==> config.mk <==
export PLATFORM = ihp-sg13g2
export DESIGN_NAME = mem_access_stage_flat
export DESIGN_NICKNAME = d
export VERILOG_FILES = /design/src/rtl/mem_pkg.sv /design/src/rtl/dmem_if.sv /design/src/rtl/load_align.sv /design/src/rtl/mem_access_stage.sv /design/src/flat_wrapper.sv
export SDC_FILE = /design/constraint.sdc
export NUM_CORES = 1
export LEC_CHECK = 0
export BUFFER_PORTS_ARGS = -buffer_cell sg13g2_buf_4
export CAP_MARGIN = 20
export CORE_ASPECT_RATIO = 1.75
export CORE_MARGIN = 35
export CORE_UTILIZATION = 48
export CTS_BUF_LIST = sg13g2_buf_4 sg13g2_buf_8
export CTS_CLUSTER_DIAMETER = 100
export CTS_CLUSTER_SIZE = 8
export DETAILED_ROUTE_END_ITERATION = 8
export HOLD_SLACK_MARGIN = 0.02
export MAX_ROUTING_LAYER = Metal4
export PLACE_DENSITY = 0.84
export SETUP_SLACK_MARGIN = 0.2
export SLEW_MARGIN = 5
export SYNTH_ARGS = -nofsm -noshare
export SYNTH_HDL_FRONTEND = slang
export SYNTH_SLANG_ARGS = --single-unit
==> constraint.sdc <==
create_clock -name clk -period 3.2 [get_ports clk]
set_clock_uncertainty 0.1 [all_clocks]
set_input_delay 0.16 -clock clk [delete_from_list [all_inputs] [get_ports clk]]
set_output_delay 0.16 -clock clk [all_outputs]
set_load 0.01 [all_outputs]
==> src/rtl/mem_pkg.sv <==
// ============================================================================
// Module      : mem_pkg
// Description : Shared definitions for the MEM stage: funct3 codes, FSM state
//               type and bus lane helpers (byte enables, store data, misalign).
// Revision    : 1.0 - initial release
// ============================================================================
`default_nettype none

package mem_pkg;

    localparam logic [2:0] F3_LB  = 3'b000;
    localparam logic [2:0] F3_LH  = 3'b001;
    localparam logic [2:0] F3_LW  = 3'b010;
    localparam logic [2:0] F3_LBU = 3'b100;
    localparam logic [2:0] F3_LHU = 3'b101;

    typedef enum logic [1:0] {
        ST_IDLE = 2'd0,
        ST_REQ  = 2'd1,
        ST_RESP = 2'd2,
        ST_DONE = 2'd3
    } state_e;

    // funct3[1:0]: 00 byte, 01 half, anything else is a full word
    function automatic logic [3:0] gen_be(input logic [2:0] funct3, input logic [1:0] addr_lo);
        case (funct3[1:0])
            2'b00:   gen_be = 4'b0001 << addr_lo;
            2'b01:   gen_be = 4'b0011 << {addr_lo[1], 1'b0};
            default: gen_be = 4'hF;
        endcase
    endfunction

    function automatic logic [31:0] gen_wdata(input logic [2:0] funct3, input logic [31:0] data);
        case (funct3[1:0])
            2'b00:   gen_wdata = {4{data[7:0]}};
            2'b01:   gen_wdata = {2{data[15:0]}};
            default: gen_wdata = data;
        endcase
    endfunction

    function automatic logic is_misaligned(input logic [2:0] funct3, input logic [1:0] addr_lo);
        case (funct3[1:0])
            2'b00:   is_misaligned = 1'b0;
            2'b01:   is_misaligned = addr_lo[0];
            default: is_misaligned = |addr_lo;
        endcase
    endfunction

endpackage

`default_nettype wire

==> src/rtl/dmem_if.sv <==
// ============================================================================
// Module      : dmem_if
// Description : Data-memory bus with request/grant/response handshake.
// Revision    : 1.0 - initial release
// ============================================================================
`default_nettype none

interface dmem_if #(
    parameter int DW = 32
);
    logic            req;
    logic            we;
    logic [DW-1:0]   addr;
    logic [DW-1:0]   wdata;
    logic [DW/8-1:0] be;
    logic            gnt;
    logic            rvalid;
    logic [DW-1:0]   rdata;

    modport master (
        output req, we, addr, wdata, be,
        input  gnt, rvalid, rdata
    );

    modport slave (
        input  req, we, addr, wdata, be,
        output gnt, rvalid, rdata
    );
endinterface

`default_nettype wire

==> src/rtl/load_align.sv <==
// ============================================================================
// Module      : load_align
// Description : Selects the addressed byte/halfword lane of a read word and
//               sign- or zero-extends it to 32 bits.
// Revision    : 1.0 - initial release
// ============================================================================
`default_nettype none

module load_align
    import mem_pkg::*;
(
    input  logic [31:0] rdata_i,
    input  logic [1:0]  addr_lo_i,
    input  logic [2:0]  funct3_i,
    output logic [31:0] result_o
);
    logic [7:0]  byte_sel;
    logic [15:0] half_sel;

    always_comb begin
        byte_sel = rdata_i[{addr_lo_i, 3'b000} +: 8];
        // halfword lane ignores addr[0]
        half_sel = rdata_i[{addr_lo_i[1], 4'b0000} +: 16];
        case (funct3_i)
            F3_LB:   result_o = {{24{byte_sel[7]}}, byte_sel};
            F3_LH:   result_o = {{16{half_sel[15]}}, half_sel};
            F3_LBU:  result_o = {24'd0, byte_sel};
            F3_LHU:  result_o = {16'd0, half_sel};
            default: result_o = rdata_i;
        endcase
    end
endmodule

`default_nettype wire

==> src/rtl/mem_access_stage.sv <==
// ============================================================================
// Module      : mem_access_stage
// Description : RV32 MEM pipeline stage; runs loads/stores over dmem_if and
//               stalls the pipeline while an access is outstanding.
//               Define MEM_MISALIGN_TRAP_EN to trap misaligned accesses.
// Revision    : 1.0 - initial release
// ============================================================================
`default_nettype none

module mem_access_stage
    import mem_pkg::*;
#(
    parameter int DATAWIDTH = 32,
    parameter int REGINDEX  = 5
) (
    input  logic                 clk,
    input  logic                 rst,
    input  logic [DATAWIDTH-1:0] alu_result_i,
    input  logic [DATAWIDTH-1:0] store_data_i,
    input  logic [2:0]           funct3_i,
    input  logic                 mem_read_i,
    input  logic                 mem_write_i,
    input  logic [REGINDEX-1:0]  rd_i,
    input  logic [1:0]           wbsel_i,
    input  logic                 regwrite_i,
    input  logic [31:0]          pc_i,
    output logic [DATAWIDTH-1:0] data_mem_o,
    output logic [DATAWIDTH-1:0] data_alu_o,
    output logic [REGINDEX-1:0]  rd_o,
    output logic [1:0]           wbsel_o,
    output logic [31:0]          pc_o,
    output logic                 regwrite_o,
    output logic                 stall_o,
    output logic                 misalign_o,
    dmem_if.master               dmem
);
    state_e               state_q,   state_d;
    logic [DATAWIDTH-3:0] waddr_q,   waddr_d;
    logic                 we_q,      we_d;
    logic [3:0]           be_q,      be_d;
    logic [31:0]          wdata_q,   wdata_d;
    logic [31:0]          rdata_q,   rdata_d;
    logic [2:0]           funct3_q,  funct3_d;
    logic [1:0]           addr_lo_q, addr_lo_d;

    logic        mem_op;
    logic        misaligned;
    logic        start;
    logic [31:0] load_fmt;

    load_align u_load_align (
        .rdata_i   (dmem.rdata),
        .addr_lo_i (addr_lo_q),
        .funct3_i  (funct3_q),
        .result_o  (load_fmt)
    );

    always_comb begin
        mem_op = mem_read_i | mem_write_i;
`ifdef MEM_MISALIGN_TRAP_EN
        misaligned = is_misaligned(funct3_i, alu_result_i[1:0]);
`else
        misaligned = 1'b0;
`endif
        start      = (state_q == ST_IDLE) && mem_op && !misaligned;
        misalign_o = (state_q == ST_IDLE) && mem_op && misaligned;
        stall_o    = start || (state_q == ST_REQ) || (state_q == ST_RESP);
        regwrite_o = regwrite_i && !misalign_o;

        state_d   = state_q;
        waddr_d   = waddr_q;
        we_d      = we_q;
        be_d      = be_q;
        wdata_d   = wdata_q;
        rdata_d   = rdata_q;
        funct3_d  = funct3_q;
        addr_lo_d = addr_lo_q;

        case (state_q)
            ST_IDLE: begin
                // Capture the request so the bus stays stable while waiting for gnt
                if (start) begin
                    state_d   = ST_REQ;
                    waddr_d   = alu_result_i[DATAWIDTH-1:2];
                    we_d      = mem_write_i;
                    be_d      = gen_be(funct3_i, alu_result_i[1:0]);
                    wdata_d   = gen_wdata(funct3_i, store_data_i);
                    funct3_d  = funct3_i;
                    addr_lo_d = alu_result_i[1:0];
                end
            end
            ST_REQ: begin
                if (dmem.gnt) state_d = ST_RESP;
            end
            ST_RESP: begin
                if (dmem.rvalid) begin
                    if (!we_q) rdata_d = load_fmt;
                    state_d = ST_DONE;
                end
            end
            ST_DONE: state_d = ST_IDLE;
            default: state_d = ST_IDLE;
        endcase
    end

    always_ff @(posedge clk or posedge rst) begin
        if (rst) begin
            state_q   <= ST_IDLE;
            waddr_q   <= '0;
            we_q      <= 1'b0;
            be_q      <= 4'h0;
            wdata_q   <= 32'h0;
            rdata_q   <= 32'h0;
            funct3_q  <= 3'b000;
            addr_lo_q <= 2'b00;
        end else begin
            state_q   <= state_d;
            waddr_q   <= waddr_d;
            we_q      <= we_d;
            be_q      <= be_d;
            wdata_q   <= wdata_d;
            rdata_q   <= rdata_d;
            funct3_q  <= funct3_d;
            addr_lo_q <= addr_lo_d;
        end
    end

    assign dmem.req   = (state_q == ST_REQ);
    assign dmem.we    = we_q;
    assign dmem.addr  = {waddr_q, 2'b00};
    assign dmem.be    = be_q;
    assign dmem.wdata = wdata_q;

    assign data_mem_o = rdata_q;
    assign data_alu_o = alu_result_i;
    assign rd_o       = rd_i;
    assign wbsel_o    = wbsel_i;
    assign pc_o       = pc_i;

endmodule

`default_nettype wire
==> src/flat_wrapper.sv <==
// flat-port wrapper written by rule: the top's interface ports become plain ports
module mem_access_stage_flat import mem_pkg::*;
#(
    parameter int DATAWIDTH = 32,
    parameter int REGINDEX  = 5
)
  (clk, rst, alu_result_i, store_data_i, funct3_i, mem_read_i, mem_write_i, rd_i, wbsel_i, regwrite_i, pc_i, data_mem_o, data_alu_o, rd_o, wbsel_o, pc_o, regwrite_o, stall_o, misalign_o, dmem_req, dmem_we, dmem_addr, dmem_wdata, dmem_be, dmem_gnt, dmem_rvalid, dmem_rdata);
  dmem_if dmem_i ();
  input  logic clk;
  input  logic rst;
  input  logic [DATAWIDTH-1:0] alu_result_i;
  input  logic [DATAWIDTH-1:0] store_data_i;
  input  logic [2:0] funct3_i;
  input  logic mem_read_i;
  input  logic mem_write_i;
  input  logic [REGINDEX-1:0] rd_i;
  input  logic [1:0] wbsel_i;
  input  logic regwrite_i;
  input  logic [31:0] pc_i;
  output logic [DATAWIDTH-1:0] data_mem_o;
  output logic [DATAWIDTH-1:0] data_alu_o;
  output logic [REGINDEX-1:0] rd_o;
  output logic [1:0] wbsel_o;
  output logic [31:0] pc_o;
  output logic regwrite_o;
  output logic stall_o;
  output logic misalign_o;
  output wire logic [$bits(dmem_i.req)-1:0] dmem_req;
  output wire logic [$bits(dmem_i.we)-1:0] dmem_we;
  output wire logic [$bits(dmem_i.addr)-1:0] dmem_addr;
  output wire logic [$bits(dmem_i.wdata)-1:0] dmem_wdata;
  output wire logic [$bits(dmem_i.be)-1:0] dmem_be;
  input wire logic [$bits(dmem_i.gnt)-1:0] dmem_gnt;
  input wire logic [$bits(dmem_i.rvalid)-1:0] dmem_rvalid;
  input wire logic [$bits(dmem_i.rdata)-1:0] dmem_rdata;
  assign dmem_req = dmem_i.req;
  assign dmem_we = dmem_i.we;
  assign dmem_addr = dmem_i.addr;
  assign dmem_wdata = dmem_i.wdata;
  assign dmem_be = dmem_i.be;
  assign dmem_i.gnt = dmem_gnt;
  assign dmem_i.rvalid = dmem_rvalid;
  assign dmem_i.rdata = dmem_rdata;
  mem_access_stage #(.DATAWIDTH(DATAWIDTH), .REGINDEX(REGINDEX)) u_core (.clk(clk), .rst(rst), .alu_result_i(alu_result_i), .store_data_i(store_data_i), .funct3_i(funct3_i), .mem_read_i(mem_read_i), .mem_write_i(mem_write_i), .rd_i(rd_i), .wbsel_i(wbsel_i), .regwrite_i(regwrite_i), .pc_i(pc_i), .data_mem_o(data_mem_o), .data_alu_o(data_alu_o), .rd_o(rd_o), .wbsel_o(wbsel_o), .pc_o(pc_o), .regwrite_o(regwrite_o), .stall_o(stall_o), .misalign_o(misalign_o), .dmem(dmem_i));
endmodule
# Yosys cells after proc, flatten, opt, wreduce, memory -nomap -nowiden
# Index checks and enable logic that the tools add are counted.
[word_totals]
register_bits = 106
latchBits = 0
ram_bits = 0
romBits = 0
inputBits = 145
out_inout_bits = 176
n_memories = 0
[classes]
add_sub_neg = 0
multipliers = 0
n_div = 0
magnitude_cmp = 0
n_eq_ne = 10
shift = 4
muxes = 7
n_bitwise = 2
n_reduce_logical = 9
[ops]
columns = ["cell", "n"]
rows = [
  ["one-hot mux 32 bit (4 select lines)", 1],
  ["one-hot mux 32 bit (2 select lines)", 1],
  ["indexed part select 32 x 6 -> 16 bit", 1],
  ["indexed part select 32 x 6 -> 8 bit", 1],
  ["one-hot mux 2 bit (4 select lines)", 1],
  ["one-hot mux 4 bit (2 select lines)", 1],
  ["equality test 3 bit, second input constant", 2],
  ["2-to-1 mux 2 bit", 3],
  ["AND reduction 3 bit", 2],
  ["equality test 2 x 1 -> 1 bit, second input constant", 2],
  ["equality test 2 bit, second input constant", 2],
  ["zero test 2 bit", 2],
  ["inequality test 2 x 1 -> 1 bit, second input constant", 2],
  ["left shift 1 x 2 -> 4 bit, first input constant", 1],
  ["left shift 2 x 2 -> 4 bit, first input constant", 1],
  ["equality test 3 x 1 -> 1 bit, second input constant", 1],
  ["zero test 3 bit", 1],
  ["logical OR 1 bit", 2],
  ["inequality test 2 bit, second input constant", 1],
  ["AND reduction 2 bit", 1],
  ["logical AND 1 bit", 1],
  ["NOT 1 bit", 1],
  ["bitwise OR 1 bit", 1],
]

# Depth between registers and ports, before layout
[logic_depth]
depth_word = 4
ltp_mapped = 8
ltp_nobuf = 4

# Hierarchy
# A second synthesis with hierarchy kept.
[hier_totals]
cells_unflattened = 498
hier_area_um2 = 9809.9
[modules_own_cells]
columns = ["module", "instances", "cells_per_inst", "area_per_inst_um2", "seq_area_each_um2"]
rows = [
  ["mem_access_stage", 1, 371, 8593.0, 5192.8],
  ["load_align", 1, 127, 1216.9, 0.0],
]

# Worst setup path after synthesis
# Ideal clock, no wire load.
[synth_path]
path_kind = "reg-to-reg"
startpoint = "reg u_core.state_q[1]"
endpoint = "reg u_core.waddr_q[10]"
setup_ns = 0.122
arrival_ns = 0.824
setup_slack_ns = 2.155
path_stages_with_launch = 8
path_buffers = 4
period_less_slack_ns = 1.045
path_cell_list = "dfrbpq_1 > buf_8 > nor2_2 > nor2b_2 > buf_8 > buf_8 > buf_8 > mux2_1"
[synth_between]
elab_chain_cells = 3
[synth_lines]
columns = ["element", "line_no", "rtl"]
rows = [
  ["start, declared", "mem_access_stage.sv:37", "state_e state_q, state_d;"],
  ["start signal, assigned", "mem_access_stage.sv:117", "state_q <= state_d;"],
  ["zero test 2 bit (*)", "mem_access_stage.sv:65, mem_access_stage.sv:79", ""],
  ["logical AND 1 bit", "mem_access_stage.sv:65", "start = (state_q == ST_IDLE) && mem_op && !misaligned;"],
  ["AND reduction 2 bit (no line) (*)", "--", ""],
  ["end signal, assigned", "mem_access_stage.sv:118", "waddr_q <= waddr_d;"],
  ["end, declared", "mem_access_stage.sv:38", "logic [DATAWIDTH-3:0] waddr_q, waddr_d;"],
]
# Every way passes the cells marked *; elsewhere a longest branch is shown, timed or not.
# A chain may end at the register's enable or synchronous reset.

# Worst setup path in the final report
[layout_path]
startpoint = "reg u_core.state_q[1]"
endpoint = "reg u_core.rdata_q[9] (netlist: u_core.data_mem_o[9])"
[layout_between]
elab_chain_cells = 2
[layout_lines]
columns = ["element", "line_no", "rtl"]
rows = [
  ["equality test 2 bit", "mem_access_stage.sv:79", "case (state_q)"],
  ["AND reduction 3 bit (no line)", "--", ""],
  ["end signal, assigned", "mem_access_stage.sv:122", "rdata_q <= rdata_d;"],
  ["end, declared", "mem_access_stage.sv:42", "logic [31:0] rdata_q, rdata_d;"],
]
# No other way between the ends.

==> results.ini <==
[logic_synthesis]
synth_compound_area_share_pct = 11.39
synth_largest_area_cell = dfrbpq_1
synth_comb_area_leader = simple AND/OR/NAND/NOR gates
synthSimpleGateAreaFrac_pct = 13.24
synthCells = 561
ys_ff_latch = 106
synthXorXnorAreaFrac_pct = 0
synthMuxAreaShare_pct = 10.59
synthTopCellsByArea = dfrbpq_1, mux2_1, buf_1
ys_types = 30
synth_area_um2 = 9937
seq_area_frac_synth_pct = 52.26
yosys_warnings = 1
avgSynthCellArea_um2 = 17.71
yosysTopAreaCellShare_pct = 52.26

[drt]
ant_nets = 0
wl_metal3_mm = 13.04
wl_metal4_mm = 1.342
routed_via_density = 6.241
drc = 0
wire_per_inst_um = 38.57
drt_wl_total_mm = 31.63
wl_metal2_mm = 17.25
dr_total_vias = 5118
drtPass1Iterations = 5
drtIter0Drc = 373

[floorplanning]
rows = 49
core-area_um2 = 20090
start_util_pct = 49.46
die_w_um = 178.8
ios = 321
tapCellCount = 0
die_y_um = 260.3
dieArea_um2 = 46540

[sta]
period_needed_ns = 1.664
tightest_slew_ns = 0.3036
fin_ws_ns = 1.536
fin_crit_sh_pct = 52.00
timing.hold.ws_ns = 0.03416
setup_viol = 0
relSlewSlack_pct = 87.89
fmax_mhz = 601.0
drv_fanout = 1
grt_setup_unrepaired = false
hold_viol_final = 0
setup_tns_ns = 0
final_max_slew_viol_count = 0

[critical_path]
crit_type = reg2reg
path_cells = nor2b_2, nand3b_1, buf_1, buf_1, buf_1, buf_1, a22oi_1
r2r-end = u_core.data_mem_o[9]$_DFFE_PP0P_
worstReg2RegStart = u_core.state_q[1]$_DFFE_PP0P_
rr_worst_depth = 7
r2r_setup_slack_ns = 1.54
arrival_ns = 1.66
cp_max_fo = 8
cpMostUsedCell = buf_1
cpPeakStageDelay_ns = 0.28
critPathCaptureType = flop
cp-start-kind = flop
cp.required_ns = 3.20
crit_slowest_cell = nand3b_1

[global_route]
grt_pass1_vias = 5094
grt_pass1_wl_mm = 42.95
grt_overflow_total = 0
antenna_found_initial = 0
track_usage_pct = 11.82
grt_max_degree = 17

[final_layout]
fin_area_um2 = 13930
fin_util_pct = 69.35
instances_no_fill = 820
nFillCells = 874
insertedDiodeCount = 0
final_nets = 961
area_growth_pct = 40.22
drive_above_1_share_pct = 31.95

[power_and_ir_drop]
switching_share_pct = 27.13
clkPwrFrac_pct = 12.3
power_density_nw_per_um2 = 424.3
p_switching_mw = 1.604
irDropWorstVdd_v = 0.007035
p_leak_nw = 525.9
comb_power_share_pct = 37.2
internal-power_mw = 4.308
p_total_mw = 5.912
pwr-share-seq_pct = 50.5

[clock_network]
cts_tree = built
cts_buffer_depth = 2
post_cts_resized = 0
cts_buffers = 17
clkSinkCount = 106
clk_pin_slew_worst_paths_ns = 0.03
clock_latency_ns = 0.23
cts_setup_buffers = 0
clockRootBuffer = buf_8
cts_max_level = 4

[worst_hold_path]
hold_path_depth = 2
worstHoldStart = alu_result_i[25]
hp-class = in2reg
whs_endpoint = u_core.waddr_q[23]$_DFFE_PP0P_

[placed_design]
gp_congestion = 0.7512
place_inst = 749
place_hpwl_mm = 25.78
dpl_worst_slack_ns = 1.606
portBuffers = 237
place_area_um2 = 12720

[run_status]
violations = max-fanout violations
status = finished, violations left

[job]
cap_violations = 0

==> power groups by stage <==
| stage | Combinational (mW) | Clock, mW | Sequential, mW |
|---|---|---|---|
| floorplan | 1.03 | 0 | 3.03 |
| CTS | 2.20 | 0.730 | 2.98 |
| global route | 2.36 | 0.783 | 3.04 |
| detailed placement | 2.16 | 0 | 2.99 |
| global placement | 2.10 | 0 | 2.98 |
| finish | 2.20 | 0.726 | 2.99 |
==> cell usage after synthesis <==
cell and count:
dfrbpq_1 106, buf_1 82, mux2_1 58, a21oi_1 49, nand3_1 40, nor2b_1 33
nand2_1 29, o21ai_1 29, nor2_1 25, a22oi_1 19, inv_1 19, buf_8 13
buf_4 11, a21o_1 8, a221oi_1 8, buf_2 8, nand2b_1 6, nand3b_1 3
nor2b_2 3, nor2_2 2, and2_1 1, and3_1 1, nand2b_2 1, nor3_1 1
nor3_2 1, nor4_1 1, or2_1 1, or3_1 1, or4_1 1, tielo 1
==> cell families after synthesis <==
kind of cell           Yosys count
AND/OR/NAND/NOR                150
flip-flops                     106
other                            1
buffers and inverters          133
multiplexers                    58
AO/OA/AOI/OAI                  113
==> worst max-delay path, delay by kind of cell, from the launching register on <==
family	cells	cell delay (ns)
buffers and inverters	4	0.62
DFF	1	0.25
AOI/OAI and AO/OA	1	0.10
and+or+nand+nor	2	0.45
==> layer usage <==
| metal | vias up | GRT usage (%) | part of all wire (%) |
|---|---|---|---|
| Metal5 | - | - | 0 |
| Metal4 | 0 | 0.5398 | 4.2 |
| Metal3 | 226 | 12.55 | 41 |
| Metal2 | 2445 | 22.19 | 55 |
| Metal1 | 2447 | - | - |
==> worst max-delay path by stage <==
stage / depth (start not counted) / startpoint / end / slack [ns]
after floorplan: 1 / rst / u_core.addr_lo_q[0]$_DFFE_PP0P_ / 0.91
after global placement: 7 / u_core.state_q[1]$_DFFE_PP0P_ / u_core.dmem.wdata[0]$_DFFE_PP0P_ / 1.70
after detailed placement: 7 / u_core.state_q[1]$_DFFE_PP0P_ / u_core.data_mem_o[9]$_DFFE_PP0P_ / 1.61
after CTS: 9 / mem_write_i / u_core.waddr_q[4]$_DFFE_PP0P_ / 1.59
after global routing: 7 / u_core.state_q[1]$_DFFE_PP0P_ / u_core.data_mem_o[9]$_DFFE_PP0P_ / 1.43
final: 7 / u_core.state_q[1]$_DFFE_PP0P_ / u_core.data_mem_o[9]$_DFFE_PP0P_ / 1.54
==> timing repair <==
item,in CTS,in global routing
hold buffers,39,9
setup endpoints to repair,0,0
hold endpoints to repair,39,9
==> sequential cells by signal (all words and copies together) (netlist names) <==
name and cells:
u_core.addr_lo_q 2, u_core.state_q 2, u_core.dmem.be 4, u_core.waddr_q 30, u_core.dmem.wdata 32, u_core.funct3_q 3
u_core.dmem.we 1, u_core.data_mem_o 32
==> placed cells by master, fill, tap and decap left out, drive strengths merged <==
cell type / instances
buf: 317
dfrbpq: 106
mux2: 58
a21oi: 49
dlygate4sd3: 48
nand3: 40
nor2b: 36
o21ai: 29
nand2: 29
nor2: 27
inv: 25
a22oi: 19
a221oi: 8
a21o: 8
nand2b: 7
nand3b: 3
tielo: 3
nor3: 2
or4: 1
and2: 1
or2: 1
and3: 1
or3: 1
nor4: 1
==> area by class of cell <==
| cell class | instances | area (µm²) | share of cell area, % |
|---|---|---|---|
| timing repair buffer | 348 | 4683 | 33.61 |
| clock inverter | 6 | 32.66 | 0.2344 |
| inverter | 19 | 103.4 | 0.7422 |
| multi-input combinational | 321 | 3500 | 25.12 |
| sequential | 106 | 5193 | 37.27 |
| tie | 3 | 21.77 | 0.1562 |
| clock buffer | 17 | 401.0 | 2.878 |
Note: power is estimated with default switching activity, not from simulation.
